**src/rtl/apb_initiator_pkg.sv**
```systemverilog
// Shared state encodings and defaults for the APB initiator and its wait timer.
package apb_initiator_pkg;

    typedef enum logic [1:0] {
        IDLE   = 2'd0,
        SETUP  = 2'd1,
        ACCESS = 2'd2,
        RESP   = 2'd3
    } apbState_t;

    localparam int DefaultTimeoutCycles = 255;

    // Bits needed to hold 0..limit, never less than one bit
    function automatic int counterWidth(input int limit);
        int w;
        w = $clog2(limit + 1);
        return (w < 1) ? 1 : w;
    endfunction

endpackage

```
**src/rtl/apb_initiator_wait_timer.sv**
```systemverilog
// Saturating ACCESS wait-state counter; flags the wait cycle that reaches the timeout limit.
module apb_wait_timer
    import apb_initiator_pkg::*;
#(
    parameter int TimeoutCycles = DefaultTimeoutCycles
) (
    input  logic PCLK,
    input  logic PRESETn,
    input  logic clear,
    input  logic enable,
    output logic expired
);

    localparam int CntW = counterWidth(TimeoutCycles);
    localparam logic [CntW-1:0] CntMax = {CntW{1'b1}};
    localparam logic [CntW-1:0] LastWait =
        (TimeoutCycles == 0) ? '0 : CntW'(TimeoutCycles - 1);

    logic [CntW-1:0] waitCount;

    always_ff @(posedge PCLK or negedge PRESETn) begin
        if (!PRESETn) begin
            waitCount <= '0;
        end else if (clear) begin
            waitCount <= '0;
        end else if (enable && (waitCount != CntMax)) begin
            waitCount <= waitCount + 1'b1;
        end
    end

    // High when the current wait cycle is the one that brings the count to the limit;
    // the caller qualifies it with its own enable so no combinational loop forms
    assign expired = (TimeoutCycles != 0) && (waitCount == LastWait);

endmodule

```
**src/rtl/apb_initiator.sv**
```systemverilog
// Single-outstanding APB initiator: request/response handshake in, APB SETUP/ACCESS out.
module apb_initiator
    import apb_initiator_pkg::*;
#(
    parameter int AddrWidth     = 8,
    parameter int TimeoutCycles = DefaultTimeoutCycles
) (
    input  logic                 PCLK,
    input  logic                 PRESETn,
    input  logic                 req_valid,
    output logic                 req_ready,
    input  logic [AddrWidth-1:0] req_addr,
    input  logic                 req_write,
    input  logic [31:0]          req_wdata,
    output logic                 rsp_valid,
    input  logic                 rsp_ready,
    output logic [31:0]          rsp_rdata,
    output logic                 rsp_err,
    output logic                 rsp_timeout,
    output logic                 PSEL,
    output logic                 PENABLE,
    output logic                 PWRITE,
    output logic [AddrWidth-1:0] PADDR,
    output logic [31:0]          PWDATA,
    input  logic [31:0]          PRDATA,
    input  logic                 PREADY,
    input  logic                 PSLVERR
);

    apbState_t state;
    apbState_t nextState;
    logic      accept;
    logic      timerClear;
    logic      timerEnable;
    logic      timerLast;
    logic      completeOk;
    logic      completeTimeout;

    assign accept = req_valid && req_ready;

    apb_wait_timer #(
        .TimeoutCycles(TimeoutCycles)
    ) waitTimer (
        .PCLK   (PCLK),
        .PRESETn(PRESETn),
        .clear  (timerClear),
        .enable (timerEnable),
        .expired(timerLast)
    );

    always_ff @(posedge PCLK or negedge PRESETn) begin
        if (!PRESETn) begin
            state <= IDLE;
        end else begin
            state <= nextState;
        end
    end

    always_comb begin
        nextState       = state;
        req_ready       = 1'b0;
        rsp_valid       = 1'b0;
        PSEL            = 1'b0;
        PENABLE         = 1'b0;
        timerClear      = 1'b0;
        timerEnable     = 1'b0;
        completeOk      = 1'b0;
        completeTimeout = 1'b0;
        case (state)
            IDLE: begin
                req_ready = 1'b1;
                if (req_valid) begin
                    nextState = SETUP;
                end
            end
            SETUP: begin
                PSEL       = 1'b1;
                timerClear = 1'b1;
                nextState  = ACCESS;
            end
            ACCESS: begin
                PSEL    = 1'b1;
                PENABLE = 1'b1;
                // A ready completer always wins over an expiring timer
                if (PREADY) begin
                    completeOk = 1'b1;
                    nextState  = RESP;
                end else begin
                    timerEnable = 1'b1;
                    if (timerLast) begin
                        completeTimeout = 1'b1;
                        nextState       = RESP;
                    end
                end
            end
            RESP: begin
                rsp_valid = 1'b1;
                if (rsp_ready) begin
                    nextState = IDLE;
                end
            end
            default: nextState = IDLE;
        endcase
    end

    // APB address/data come only from the latched request and hold between transfers
    always_ff @(posedge PCLK or negedge PRESETn) begin
        if (!PRESETn) begin
            PADDR  <= '0;
            PWRITE <= 1'b0;
            PWDATA <= '0;
        end else if (accept) begin
            PADDR  <= req_addr;
            PWRITE <= req_write;
            PWDATA <= req_wdata;
        end
    end

    always_ff @(posedge PCLK or negedge PRESETn) begin
        if (!PRESETn) begin
            rsp_rdata   <= '0;
            rsp_err     <= 1'b0;
            rsp_timeout <= 1'b0;
        end else if (completeOk) begin
            rsp_rdata   <= PWRITE ? 32'h0 : PRDATA;
            rsp_err     <= PSLVERR;
            rsp_timeout <= 1'b0;
        end else if (completeTimeout) begin
            rsp_rdata   <= '0;
            rsp_err     <= 1'b1;
            rsp_timeout <= 1'b1;
        end
    end

endmodule

```
**config.mk**
```make
export PLATFORM = ihp-sg13g2
export DESIGN_NAME = apb_initiator
export DESIGN_NICKNAME = d
export VERILOG_FILES = /design/src/rtl/apb_initiator_pkg.sv /design/src/rtl/apb_initiator_wait_timer.sv /design/src/rtl/apb_initiator.sv
export SDC_FILE = /design/constraint.sdc
export NUM_CORES = 1
export LEC_CHECK = 0
export ABC_AREA = 1
export BUFFER_PORTS_ARGS = -buffer_cell sg13g2_buf_1
export CELL_PAD_IN_SITES_DETAIL_PLACEMENT = 2
export CELL_PAD_IN_SITES_GLOBAL_PLACEMENT = 2
export CORE_MARGIN = 24
export CORE_UTILIZATION = 35
export CTS_CLUSTER_SIZE = 6
export DETAILED_ROUTE_END_ITERATION = 12
export GPL_ROUTABILITY_DRIVEN = 0
export PLACE_DENSITY = 0.9
export SYNTH_ARGS = -nofsm -noshare
export SYNTH_HDL_FRONTEND = slang
export SYNTH_SLANG_ARGS = --single-unit
```
**constraint.sdc**
```tcl
create_clock -name PCLK -period 1.74 [get_ports PCLK]
set_clock_uncertainty 0.05 [all_clocks]
set_input_delay 0.174 -clock PCLK [delete_from_list [all_inputs] [get_ports PCLK]]
set_output_delay 0.174 -clock PCLK [all_outputs]
set_load 0.01 [all_outputs]
```
**ihp-sg13g2_excerpts/config.mk**
```make
# Excerpt of ihp-sg13g2/config.mk
# The design's config.mk overrides what is set with ?=.
export DONT_USE_CELLS += \
sg13g2_lgcp_1 \
sg13g2_sighold \
sg13g2_slgcp_1 \
sg13g2_dfrbp_2
export IO_PLACER_V ?= Metal2
export IO_PLACER_H ?= Metal3
export MIN_ROUTING_LAYER    ?= Metal2
export MAX_ROUTING_LAYER    ?= Metal5
```
**ihp-sg13g2_excerpts/tech.lef**
```lef
# Excerpt of ihp-sg13g2/lef/sg13g2_tech.lef
LAYER Metal2
  TYPE ROUTING ;
  DIRECTION VERTICAL ;
  PITCH 0.48 ;
  WIDTH 0.20 ;
END Metal2
LAYER Metal3
  TYPE ROUTING ;
  DIRECTION HORIZONTAL ;
  PITCH 0.42 ;
  WIDTH 0.20 ;
END Metal3
LAYER Metal4
  TYPE ROUTING ;
  DIRECTION VERTICAL ;
  PITCH 0.48 ;
  WIDTH 0.20 ;
END Metal4
LAYER Metal5
  TYPE ROUTING ;
  DIRECTION HORIZONTAL ;
  PITCH 0.42 ;
  WIDTH 0.20 ;
END Metal5
# Excerpt of ihp-sg13g2/lef/sg13g2_stdcell.lef
SITE CoreSite
  CLASS CORE ;
  SIZE 0.48 BY 3.78 ;
END CoreSite
```
**ihp-sg13g2_excerpts/setRC.tcl**
```tcl
# Excerpt of ihp-sg13g2/setRC.tcl
# Resistance in kohm and capacitance in pF, per um of wire. Final timing uses extracted values instead.
set_layer_rc -layer Metal2 -resistance 2.53519E-03 -capacitance 1.69121E-04
set_layer_rc -layer Metal3 -resistance 1.54329E-03 -capacitance 1.82832E-04
set_layer_rc -layer Metal4 -resistance 6.31424E-04 -capacitance 1.66454E-04
set_layer_rc -layer Metal5 -resistance 6.84051E-04 -capacitance 8.57431E-05
set_wire_rc -signal -resistance 2.07259E-03 -capacitance 1.73072E-04
set_wire_rc -clock -resistance 2.48603E-03 -capacitance 1.44812E-04
```
**ihp-sg13g2_excerpts/cells.lib**
```liberty
/* Parts of the Liberty data used for synthesis and timing (excerpt, values as in the source).
   Cells: for some kinds of gate, the type with the most total area after synthesis (run 1). It also
   covers part of the worst setup path after synthesis (run 1). Some of that path's arcs have their
   delay table, with only the index points near the path's slews and loads. Other cells, attributes
   and tables are omitted. */
/* ihp-sg13g2/lib/sg13g2_stdcell_typ_1p20V_25C.lib */
library (sg13g2_stdcell_typ_1p20V_25C) {
  delay_model : table_lookup;
  capacitive_load_unit (1,pf);
  leakage_power_unit : "1pW";
  time_unit : "1ns";
  voltage_unit : "1V";
  nom_temperature : 25;
  nom_voltage : 1.2;
  operating_conditions (sg13g2_stdcell_typ_1p20V_25C) {
    process : 1;
    temperature : 25;
    voltage : 1.2;
  }
  lu_table_template (TIMING_DELAY_7x7ds1) {
    variable_1 : input_net_transition;
    variable_2 : total_output_net_capacitance;
  }
  cell (sg13g2_buf_8) {
    area : 23.5872;
    cell_leakage_power : 692.69;
    pin (X) {
      direction : "output";
      function : "A";
      timing () {
        related_pin : "A";
        timing_sense : positive_unate;
        timing_type : combinational;
        cell_rise (TIMING_DELAY_7x7ds1) {
          index_1 ("0.0966, 0.174");
          index_2 ("0.001, 0.1872");
          values ( \
            "0.0936785, 0.167695", \
            "0.118276, 0.194256" \
          );
        }
      }
    }
    pin (A) {
      direction : "input";
      capacitance : 0.00856578;
    }
  }
  cell (sg13g2_dfrbpq_1) {
    area : 48.9888;
    cell_leakage_power : 510.516;
    pin (Q) {
      direction : "output";
      function : "IQ";
    }
    pin (CLK) {
      direction : "input";
      capacitance : 0.00276968;
    }
    pin (D) {
      direction : "input";
      capacitance : 0.00141962;
    }
    pin (RESET_B) {
      direction : "input";
      capacitance : 0.00508666;
    }
    ff (IQ,IQN) {
      clear : "RESET_B'";
      clocked_on : "CLK";
      next_state : "D";
    }
  }
  cell (sg13g2_inv_2) {
    area : 7.2576;
    pin (Y) {
      direction : "output";
      function : "!(A)";
      timing () {
        related_pin : "A";
        timing_sense : negative_unate;
        timing_type : combinational;
        cell_fall (TIMING_DELAY_7x7ds1) {
          index_1 ("0.0186, 0.0966, 0.174");
          index_2 ("0.001, 0.0468, 0.078");
          values ( \
            "0.0173028, 0.0716669, 0.106156", \
            "0.0342181, 0.117249, 0.15504", \
            "0.0429622, 0.15119, 0.195612" \
          );
        }
      }
    }
    pin (A) {
      direction : "input";
      capacitance : 0.00567488;
    }
  }
  cell (sg13g2_mux2_1) {
    area : 18.144;
    cell_leakage_power : 246.339;
    pin (X) {
      direction : "output";
      function : "(!S*A0)+(S*A1)";
    }
    pin (A0) {
      direction : "input";
      capacitance : 0.00278055;
    }
    pin (A1) {
      direction : "input";
      capacitance : 0.00288461;
    }
    pin (S) {
      direction : "input";
      capacitance : 0.00505031;
    }
  }
  cell (sg13g2_nand2_1) {
    area : 7.2576;
    cell_leakage_power : 81.2456;
    pin (Y) {
      direction : "output";
      function : "!(A*B)";
    }
    pin (A) {
      direction : "input";
      capacitance : 0.00288593;
    }
    pin (B) {
      direction : "input";
      capacitance : 0.00297812;
    }
  }
  cell (sg13g2_nand2_2) {
    area : 10.8864;
    pin (Y) {
      direction : "output";
      function : "!(A*B)";
      timing () {
        related_pin : "A";
        timing_sense : negative_unate;
        timing_type : combinational;
        cell_fall (TIMING_DELAY_7x7ds1) {
          index_1 ("0.0186, 0.0966, 0.174");
          index_2 ("0.001, 0.0468, 0.078");
          values ( \
            "0.027759, 0.128487, 0.194985", \
            "0.0486642, 0.169885, 0.237191", \
            "0.0604594, 0.205843, 0.277278" \
          );
        }
      }
    }
    pin (A) {
      direction : "input";
      capacitance : 0.00559162;
    }
    pin (B) {
      direction : "input";
      capacitance : 0.00571313;
    }
  }
  cell (sg13g2_nor2_1) {
    area : 7.2576;
    cell_leakage_power : 82.9235;
    pin (Y) {
      direction : "output";
      function : "!(A+B)";
    }
    pin (A) {
      direction : "input";
      capacitance : 0.00304068;
    }
    pin (B) {
      direction : "input";
      capacitance : 0.00291906;
    }
  }
  cell (sg13g2_nor2_2) {
    area : 10.8864;
    pin (Y) {
      direction : "output";
      function : "!(A+B)";
      timing () {
        related_pin : "B";
        timing_sense : negative_unate;
        timing_type : combinational;
        cell_rise (TIMING_DELAY_7x7ds1) {
          index_1 ("0.0186, 0.0966");
          index_2 ("0.0234, 0.039");
          values ( \
            "0.0993172, 0.144975", \
            "0.133242, 0.179925" \
          );
        }
      }
    }
    pin (A) {
      direction : "input";
      capacitance : 0.00580332;
    }
    pin (B) {
      direction : "input";
      capacitance : 0.00560432;
    }
  }
}
```
* Use of the excerpt's cells after synthesis (run 1)
** Cells by type
- dfrbpq_1 :: count 85, total area 4164.0 um2
- mux2_1 :: count 41, total area 743.9 um2
- nand2_1 :: count 58, total area 420.9 um2
- nand2_2 :: count 33, total area 359.3 um2
- nor2_1 :: count 13, total area 94.3 um2
- buf_8 :: count 3, total area 70.8 um2
- nor2_2 :: count 4, total area 43.5 um2
- inv_2 :: count 1, total area 7.3 um2
- other types (14) :: count 82, total area 734.8 um2
- all cells :: count 320, total area 6638.9 um2

* Slew, load and delay along the worst setup path after synthesis (run 1)
OpenSTA, ideal clock, no wires.
** Launch
- Path type :: reg2reg
- Clock arrival at the launching flip-flop :: 0.0000 ns
** Arc by arc
- dfrbpq_1 :: pins CLK -> Q, edge in and out rise -> rise, input slew 0.0000 ns, fanout 5, load 0.0178 pF, cell delay 0.1962 ns
- inv_2 :: pins A -> Y, edge in and out rise -> fall, input slew 0.0817 ns, fanout 2, load 0.0083 pF, cell delay 0.0433 ns
- nor2_2 :: pins B -> Y, edge in and out fall -> rise, input slew 0.0296 ns, fanout 5, load 0.0242 pF, cell delay 0.1065 ns
- nand2_2 :: pins A -> Y, edge in and out rise -> fall, input slew 0.1181 ns, fanout 8, load 0.0236 pF, cell delay 0.1150 ns
- nor2_2 :: pins B -> Y, edge in and out fall -> rise, input slew 0.0945 ns, fanout 5, load 0.0320 pF, cell delay 0.1580 ns
- buf_8 :: pins A -> X, edge in and out rise -> rise, input slew 0.1526 ns, fanout 10, load 0.0568 pF, cell delay 0.1341 ns
- nand2_2 :: pins A -> Y, edge in and out rise -> fall, input slew 0.0466 ns, fanout 1, load 0.0029 pF, cell delay 0.0397 ns
- nand2_1 :: pins B -> Y, edge in and out fall -> rise, input slew 0.0269 ns, fanout 1, load 0.0014 pF, cell delay 0.0304 ns
** End of the path
- Arrival time :: 0.8233 ns
- Required time :: 1.5729 ns
- Path slack :: 0.7495 ns

==> results of run 1 <==
==> layer usage <==
metal	vias up	GRT usage [%]	share of wire, %
Metal1	1682	-	-
Metal2	1676	25.9	63
Metal3	48	10.9	35
Metal4	0	0.197	1.4
Metal5	-	0	0
==> power groups by stage <==
stage | registers (mW) | logic (mW) | clock network, mW
after floorplan | 4.15 | 0.839 | 0
after global placement | 4.03 | 1.72 | 0
after detailed placement | 4.07 | 1.80 | 0
after CTS | 4.05 | 1.93 | 1.26
after global routing | 4.15 | 2.17 | 1.35
final | 4.08 | 1.97 | 1.25
==> registers in the layout, summed over array words and instances (netlist names) <==
register,flops
PADDR,8
PWDATA,32
waitTimer.waitCount,8
PWRITE,1
rsp_err,1
rsp_timeout,1
state,2
rsp_rdata,32
==> worst reg2reg max path, stage delays in order, from the launching register on <==
cell      delay, ns
dfrbpq_1       0.23
nor2_1         0.16
nand2_1        0.22
buf_2          0.20
buf_1          0.23
mux2_1         0.20
==> worst min-delay path by stage <==
stage                                   to  cells after the start                   start
CTS                            rsp_timeout                      2                  PREADY
floorplan                      rsp_timeout                      1                  PREADY
detailed placement  waitTimer.waitCount[7]                      2  waitTimer.waitCount[7]
global placement             rsp_rdata[30]                      2           rsp_rdata[30]
global route                   rsp_timeout                      2                  PREADY
finish                         rsp_timeout                      2                  PREADY
==> Yosys cell counts <==
cell type,instances
a21oi_1,2
a21oi_2,1
a22oi_1,1
buf_1,3
buf_2,4
buf_4,4
buf_8,3
dfrbpq_1,85
inv_1,12
inv_2,1
mux2_1,41
nand2_1,58
nand2_2,33
nand2b_1,2
nand3_1,43
nor2_1,13
nor2_2,4
nor2b_1,1
nor3_1,4
o21ai_1,3
xnor2_1,1
xor2_1,1
==> cells by family (layout without fill, tap and decap cells) <==
family | after synthesis | after routing | share of synthesized area [%]
mux | 41 | 41 | 11.2
buf+inv | 27 | 308 | 3.91
flops | 85 | 85 | 62.7
simple gates | 158 | 158 | 20.7
compound gates | 7 | 7 | 1.07
xor+xnor | 2 | 2 | 0.437
==> area by class of cell <==
cell class	count	area, um2
flip-flops and latches	85	4160
clock buffers	17	392
clock inverters	11	59.9
inverters	13	72.6
repair buffers	267	2640
fillers	1101	8620
multi-input cells	208	2220
==> timing repair <==
| action | CTS | global route |
|---|---|---|
| setup buffers | 0 | 0 |
| hold buffers | 74 | 0 |
| resized for setup | 0 | 0 |
| endpoints found under the hold margin | 74 | 0 |
==> results.md, run 1 <==
* IO Port Bufs at 157
* Htree depth at 4
* Share of cells above drive strength 1 at 9.98%
* Remaining Overflow, GRT at 0
* Pins over their fanout limit at 1
* Mean Syn Cell Area at 20.7 um2
* Metal3 WL at 7950 um
* Clk pwr share at 17.1%
* Worst reg2reg setup slack at 0.34 ns
* RR Startpoint: state[1]
* CTS tree: built
* Post-route setup TNS at 0 ns
* Slowest cell delay on critical path at 0.24 ns
* # DRC at 0
* Die H at 186 um
* Synth Cell Area at 6640 um2
* Part of the cycle the worst path needs at 85.2%
* Violated checks: max-fanout violations
* Design area at 9540 um2
* Synth-to-layout area growth at 43.7%
* First-pass GRT wire length at 32,600 um
* Commonest non-fill, non-tap cell in the layout: buf_1
* Most used cell, CP: inv_1
* Placed Instances at 499
* Die area at 34,500 um2
* WP depth at 5
* Layout Cells excl Fill at 601
* Antenna diode instance count at 0
* Most frequent cells in the layout: 189 x buf_1, 85 x dfrbpq_1, 74 x dlygate4sd3_1
* Fmax at 674 MHz
* Final setup viols at 0
* Comb power frac at 27.0%
* Vias in the first global route at 3,809
* Post-DP HPWL at 15,000 um
* Antenna Violating Nets Remaining at 0
* Max Cap Viol at 0
* DRT Wirelength at 22,400 um
* Sequential area share after synthesis at 62.7%
* CP bufs+invs at 3
* Metal2 wire length at 14,100 um
* Switching part of the total at 26.9%
* Initial antenna violation count at 0
* Initial core utilization at 36.6%
* Maximum vdd drop at 9760 uV
* Die X at 186 um
* Clk slew on worst S/H paths at 0.04 ns
* Cell Int Power at 5.34 mW
* Area share of the largest cell type after synthesis at 62.7%
* Path depth of the worst reg2reg path at 5
* Final worst slack at 0.257 ns
* Crit path max-delay cell type: dfrbpq_1
* Pwr dens at 766 nW/um2
* Delay-heaviest family, CP: buffers and inverters
* Via count at 3,406
* Clk buf depth at 2
* Fin crit period at 1.48 ns
* Flop pwr share at 55.9%
* Yosys reg bits at 85
* DP Area at 7880 um2
* Leakage at 601 nW
* Relative slew slack at 85.3%
* Critical Path RT at 1.52 ns
* Setup WS pre-CTS at 0.401 ns
* Avg WL per Cell at 37.3 um
* Final nets at 671
* Top cells by area, synth: dfrbpq_1 63%, mux2_1 11%, nand2_1 6.3%
* Hold Path Class: in2reg
* DR WL Metal4 at 318 um
* I/O Pins at 158
* Worst-path fanout max at 5
* Synthesis Warnings at 1
* CTS sink count at 85
* Worst-Skew Late Latency at 0.33 ns
* Hold WS at 0.0215 ns
* Num CTS Buffers at 17
* Cells after synthesis at 320
* Final Util at 52.5%
* Tap cell count at 0
* Critical-path cell list: inv_1 > nor2_1 > inv_1 > nand2b_1 > buf_1
* Critical path origin: state[0]
* Vias/cell at 5.67
* Unique masters post-synth at 22
* Psw at 1.97 mW
* Crit path DAT at 1.26 ns
* Core ar. at 18,200 um2
* Final Max Tran Viols at 0
* Final Power at 7.31 mW
* Worst r2r dst: PWDATA[5]
* Largest net degree at the start of global routing at 17
* DR iter-0 viols at 211
* Post-synthesis net count at 399
* Status: complete, but fails checks
* Setup CP Type: reg2out
* Total GRT Usage at 8.80%
* Clk root buf: buf_4
* Drt pass-1 iters at 4
* Setup crit end kind: output pin
* Synth area leader: dfrbpq_1
* Row Count at 35
* Startpoint Class: flop
* Worst Setup EP: PSEL
* Unrepaired setup endpoints after global routing: no
* Actual slew at the worst max-slew pin at 0.368 ns
* Final Hold Fails at 0
Power figures use the tool's default switching activity.
==> run 2: changes to the inputs <==
Settings changed: CELL_PAD_IN_SITES_DETAIL_PLACEMENT 2 to 1, CELL_PAD_IN_SITES_GLOBAL_PLACEMENT 2 to 1, CORE_UTILIZATION 35 to 42.
==> run 2 against run 1 <==
  * The flow still finishes with violations (max-fanout violations)
  * Sequential share of layout area hardly changed
  * Hold slack got worse by 0.0098 ns
  * Register-to-register slack worse by 0.02 ns
  * Non-clock buffer count grew 3
  * Core utilization increased by 10 points
  * Sequential power barely moved
  * Critical path depth is 1 higher
  * Cell count rose by 0.50%
  * Sequential cell count is the same
  * Highest routed layer is now Metal5
==> results.md, run 2 (same netlist as run 1, synthesis figures left out) <==
* Status: complete, but fails checks
* Violated checks: max-fanout violations
* Unrepaired setup endpoints after global routing: no
* Post-route setup TNS at 0 ns (unchanged)
* Most frequent cells in the layout: 194 x buf_1, 85 x dfrbpq_1, 73 x dlygate4sd3_1
* Vias in the first global route at 3,745 (-1.7%)
* Htree depth at 4 (unchanged)
* Clk slew on worst S/H paths at 0.04 ns (about the same)
* Crit path max-delay cell type: nand3_1
* Placed Instances at 503 (+0.80%)
* Layout Cells excl Fill at 604 (+0.50%)
* Comb power frac at 26.5% (-0.5 points)
* CP bufs+invs at 1 (-2)
* Worst reg2reg setup slack at 0.32 ns (-0.02 ns)
* Area of the multi-input gates at 2220 um2 (unchanged)
* Clk root buf: buf_4
* Worst Hold Depth at 2 (unchanged)
* Antenna Violating Nets Remaining at 0 (unchanged)
* Delay-heaviest family, CP: simple AND/OR/NAND/NOR gates
* DRT Wirelength at 21,700 um (-3.1%)
* Antenna diode instance count at 0 (unchanged)
* Avg WL per Cell at 35.9 um (-3.6%)
* Setup crit end kind: flop
* Final Hold Fails at 0 (unchanged)
* Largest net degree at the start of global routing at 17 (unchanged)
* Initial core utilization at 43.8% (+7.3 points)
* Num CTS Buffers at 17 (unchanged)
* Actual slew at the worst max-slew pin at 0.403 ns (+0.0345 ns)
* Switching part of the total at 26.8% (-0.060 points)
* Die H at 174 um (-6.5%)
* RR Startpoint: waitTimer.waitCount[4]
* Path depth of the worst reg2reg path at 6 (+1)
* Maximum vdd drop at 8850 uV (-9.3%)
* Row Count at 32 (-8.6%)
* Via count at 3,500 (+2.8%)
* Final Power at 7.30 mW (about the same)
* Remaining Overflow, GRT at 0 (unchanged)
* Clk pwr share at 17.4% (+0.3 points)
* Die area at 30,200 um2 (-13%)
* Pins over their fanout limit at 1 (unchanged)
* Psw at 1.96 mW (-0.30%)
* Critical path origin: waitTimer.waitCount[4]
* Worst-Skew Late Latency at 0.33 ns (about the same)
* Final Max Tran Viols at 0 (unchanged)
* Final setup viols at 0 (unchanged)
* Fmax at 706 MHz (+4.7%)
* Tap cell count at 0 (unchanged)
* Post-DP HPWL at 14,300 um (-5.0%)
* Regs by FF count: PWDATA x32, rsp_rdata x32
* Startpoint Class: flop
* I/O Pins at 158 (unchanged)
* Worst-path fanout max at 8 (+3)
* IO Port Bufs at 157 (unchanged)
* Core ar. at 15,200 um2 (-17%)
* Synth-to-layout area growth at 43.8% (about the same)
* DR iter-0 viols at 259 (+23%)
* Initial antenna violation count at 0 (unchanged)
* Final nets at 674 (+0.45%)
* Crit path DAT at 1.56 ns (+0.30 ns)
* Hold path start: req_addr[6]
* Flop pwr share at 56.1% (+0.2 points)
* Critical Path RT at 1.89 ns (+0.37 ns)
* Share of cells above drive strength 1 at 9.77% (-0.22 points)
* Layout fillers at 961 (-13%)
* Critical-path cell list: nand2_1 > nor2_2 > nand3_1 > buf_1 > nand3_1 > nand2_1
* # DRC at 0 (unchanged)
* Sequential cell area at 4160 um2 (unchanged)
* DP Area at 7900 um2 (+0.28%)
* Worst r2r dst: rsp_rdata[26]
* Clk buf depth at 2 (unchanged)
* Slowest cell delay on critical path at 0.37 ns (+0.13 ns)
* Max Cap Viol at 0 (unchanged)
* Final Util at 63.0% (+10 points)
* Vias/cell at 5.79 (+2.2%)
* First-pass GRT wire length at 31,600 um (-3.0%)
* Relative slew slack at 83.9% (-1.4 points)
* Total GRT Usage at 9.58% (+0.78 points)
* Part of the cycle the worst path needs at 81.4% (-3.8 points)
* CTS sink count at 85 (unchanged)
* Commonest non-fill, non-tap cell in the layout: buf_1
* Setup Buffers After CTS at 0 (unchanged)
* Cell Int Power at 5.34 mW (about the same)
* Setup CP Type: reg2reg
* Hold Path Class: in2reg
* Die X at 174 um (-6.5%)
* Fin crit period at 1.42 ns (-0.0663 ns)
* CTS tree: built
* Design area at 9550 um2 (about the same)
* Drt pass-1 iters at 4 (unchanged)
* Hold Crit Endpoint: PADDR[6]
* Pwr dens at 765 nW/um2 (-0.14%)
* Leakage at 356 nW (-41%)
## run 2: cell types whose count changed in the layout (fill, tap and decap cells not counted), sizes merged
cell         change
buf              +4
dlygate4sd3      -1
## run 2: timing repair
item | 4_1_cts | 5_1_grt
hold buffers | 70 | 3
hold endpoints to repair | 70 | 3
gates resized for setup | 0 | 0
## run 2: how the worst max path moves through the flow
stage	depth (start not counted)	slack (ns)	end
final	6	0.32	rsp_rdata[26]
after detailed placement	6	0.41	rsp_rdata[18]
after global routing	6	0.23	rsp_rdata[26]
after floorplan	7	0.75	rsp_rdata[22]
after CTS	5	0.39	PSEL
after global placement	8	0.50	rsp_rdata[3]
## run 2: area by class of cell
type                    count  share of cell area [%]
flip-flops and latches     85                    43.6
repair buffers            270                    27.7
multi-input cells         208                    23.2
clock buffers              17                    4.11
inverters                  13                   0.760
clock inverters            11                   0.627
## run 2: power groups by stage
stage	sequential [mW]	clock, mW	combinational, mW
after floorplan	4.15	0	0.839
after global placement	4.03	0	1.71
after detailed placement	4.07	0	1.78
after CTS	4.05	1.25	1.89
after global routing	4.16	1.36	2.13
final	4.10	1.27	1.94
## run 2: per-layer routing
| layer | track usage [%] | share of wire (%) | routed length (um) |
|---|---|---|---|
| Metal5 | 0 | 0.0092 | 2 |
| Metal4 | 0.219 | 4.1 | 898 |
| Metal3 | 11.2 | 33 | 7250 |
| Metal2 | 29.0 | 62 | 13600 |
## run 2: through the flow
step	setup WS [ns]	hold slack, ns
2_1_floorplan	0.750	0.203
3_3_place_gp	0.499	0.228
3_5_place_dp	0.410	0.227
4_1_cts	0.389	0.00228
5_1_grt	0.226	0.00370
6_report	0.323	0.0117
==> run 3: changes to the inputs <==
Settings changed: ABC_AREA 1 to 0, CORE_UTILIZATION 42 to 35, PLACE_DENSITY 0.9 to 0.8.
Clock period 1.74 ns to 1.3 ns, I/O delays scaled along.
==> run 3 against run 2 <==
  * The flow still finishes with violations (max-fanout violations)
  * Setup slack worse by 0.22 ns
  * Sequential power is 39% higher
  * Non-clock buffer count is 7 higher
  * Sequential cell count stayed put
  * Final area is 0.32% lower
  * Critical endpoint is now PSEL
  * Highest routed layer is now Metal4
==> results.md, run 3 <==
* Commonest non-fill, non-tap cell in the layout: buf_1
* Via count at 3,341 (-4.5%)
* Layout fillers at 1,199 (+25%)
* Worst reg2reg setup slack at 0.12 ns (-0.20 ns)
* Worst-path fanout max at 6 (-2)
* Fin crit period at 1.20 ns
* Final nets at 656 (-2.7%)
* First-pass GRT wire length at 28,100 um (-11%)
* Sequential area share after synthesis at 63.9% (+1.2 points)
* Critical path origin: state[1]
* Hold WS at 0.0224 ns (+0.0107 ns)
* Yosys reg bits at 85 (unchanged)
* Area share of the largest cell type after synthesis at 63.9% (+1.2 points)
* Setup CP Type: reg2out
* DP Area at 7780 um2 (-1.5%)
* Synth area leader: dfrbpq_1
* Ys flop type: dfrbpq_1
* Die H at 184 um (+6.2%)
* Most frequent cells in the layout: 186 x buf_1, 85 x dfrbpq_1, 76 x dlygate4sd3_1
* Violated checks: max-fanout violations
* Worst-Skew Late Latency at 0.33 ns (about the same)
* Core ar. at 18,000 um2 (+19%)
* Htree depth at 4 (unchanged)
* Antenna Violating Nets Remaining at 0 (unchanged)
* Remaining Overflow, GRT at 0 (unchanged)
* Drt pass-1 iters at 4 (unchanged)
* Actual slew at the worst max-slew pin at 0.310 ns (-0.0926 ns)
* RR Startpoint: state[0]
* Setup WS pre-CTS at 0.0323 ns (-0.377 ns)
* Clk root buf: buf_4
* CTS tree: built
* Synth-to-layout area growth at 46.0%
* Final Hold Fails at 0 (unchanged)
* Regs by FF count: PWDATA x32, rsp_rdata x32
* Leakage at 544 nW (+53%)
* Relative slew slack at 87.6% (+3.7 points)
* Mean Syn Cell Area at 22.0 um2 (+6.1%)
* DRT Wirelength at 19,200 um (-11%)
* Die area at 34,000 um2 (+13%)
* Final worst slack at 0.105 ns (-0.218 ns)
* Share of cells above drive strength 1 at 6.31% (-3.5 points)
* Initial antenna violation count at 0 (unchanged)
* Fmax at 836 MHz
* Cells after synthesis at 296 (-7.5%)
* Initial core utilization at 36.1% (-7.7 points)
* Vias/cell at 5.70 (-1.6%)
* Critical Path RT at 1.12 ns (-0.77 ns)
* Antenna diode instance count at 0 (unchanged)
* Max Cap Viol at 0 (unchanged)
* Post-synth top cells: 85 x dfrbpq_1, 41 x mux2_1, 40 x inv_1
* Unique masters post-synth at 25 (+14%)
* Die X at 184 um (+6.2%)
* Tap cell count at 0 (unchanged)
* Hold Path Class: in2reg
* Final setup viols at 0 (unchanged)
* Maximum vdd drop at 14,800 uV (+67%)
* Avg WL per Cell at 32.8 um (-8.6%)
* Pwr dens at 1080 nW/um2 (+41%)
* Part of the cycle the worst path needs at 92.0%
* Post-DP HPWL at 13,900 um (-2.6%)
* CTS sink count at 85 (unchanged)
* I/O Pins at 158 (unchanged)
* Status: complete, but fails checks
* Area of the multi-input gates at 1890 um2 (-15%)
* Startpoint Class: flop
* Clk buf depth at 2 (unchanged)
* Post-synthesis net count at 375 (-6.0%)
* Setup crit end kind: output pin
* Largest net degree at the start of global routing at 17 (unchanged)
* Num CTS Buffers at 17 (unchanged)
* Pins over their fanout limit at 1 (unchanged)
* Final Max Tran Viols at 0 (unchanged)
* Synth Cell Area at 6520 um2 (-1.9%)
* Layout Cells excl Fill at 586 (-3.0%)
* Sequential cell area at 4160 um2 (unchanged)
* Top cells by area, synth: dfrbpq_1 64%, mux2_1 11%, a22oi_1 5.5%
* IO Port Bufs at 157 (unchanged)
* Vias in the first global route at 3,555 (-5.1%)
* Design area at 9510 um2 (-0.32%)
* Count leader, synth: dfrbpq_1
* Synthesis Warnings at 1 (unchanged)
* Hold path start: PSLVERR
* Placed Instances at 480 (-4.6%)
* Clk slew on worst S/H paths at 0.03 ns (about the same)
* Total GRT Usage at 7.59% (-2.0 points)
* # DRC at 0 (unchanged)
* Row Count at 35 (+9.4%)
* DR iter-0 viols at 175 (-32%)
* Crit path DAT at 1.02 ns (-0.54 ns)
* Unrepaired setup endpoints after global routing: no
## run 3: cell types whose count changed in the layout (fill, tap and decap cells not counted), moves of 4 or more
cell and delta:
nor2b_1 +4, nand2_1 -53, buf_2 +7, a22oi_1 +32, nand3_1 -40, inv_1 +27, nor2_2 -4, a21oi_1 +6
buf_1 -8, nor2_1 -7, o21ai_1 +32, nand2_2 -33
## run 3: layout make-up
class,count,share of cell area (%)
clock inverter,11,0.629
multi-input combinational,156,19.9
clock buffer,17,4.12
inverter,40,2.31
sequential,85,43.8
timing repair buffer,277,29.3
## run 3: worst paths after layout
check / to / cells after the start
min: rsp_err / 4
min in group asynchronous: PWDATA[2] / 2
max in group asynchronous: PADDR[0] / 5
max: PSEL / 4
min reg2reg: rsp_timeout / 2
max reg2reg: PWDATA[27] / 6
## run 3: worst max-delay path, stage by stage (launching register included)
cell and delay, ns:
dfrbpq_1 0.22, nand2b_2 0.14, buf_1 0.15, nand2_1 0.05, buf_1 0.12
## run 3: through the flow
step | util, % | total power [mW] | setup TNS, ns
after CTS | 52.5 | 10.2 | -0.00754
after global placement | 43.1 | 8.25 | 0
after floorplan | - | 7.10 | 0
after detailed placement | 43.1 | 8.40 | 0
final | 52.8 | 10.2 | 0
after global routing | 52.8 | 10.8 | 0
## run 3: report_power, final
group	switching [mW]	internal, mW
Clock	0.698	0.953
Sequential	0.524	5.18
Combinational	1.53	1.35
## run 3: what timing repair did
item                       4_1_cts  5_1_grt
pin swaps                        0        1
setup buffers                    0        2
resized for setup                0        3
hold endpoints to repair        76        0
setup endpoints to repair        1       24
hold buffers                    76        0
## run 3: logic make-up (layout without fill, tap and decap cells)
group           count (synthesis)  count (layout)  synth area share [%]
buf+inv                        55             345                  7.13
simple gates                   37              37                  5.60
compound gates                 78              78                  11.9
mux                            41              41                  11.4
flops                          85              85                  63.9
## run 3: routing by layer
layer / track usage, % / vias up / routed length, um
Metal5: 0 / - / 0
Metal4: 0.225 / 0 / 492
Metal3: 9.53 / 68 / 6720
Metal2: 22.1 / 1597 / 12000
Metal1: - / 1676 / -
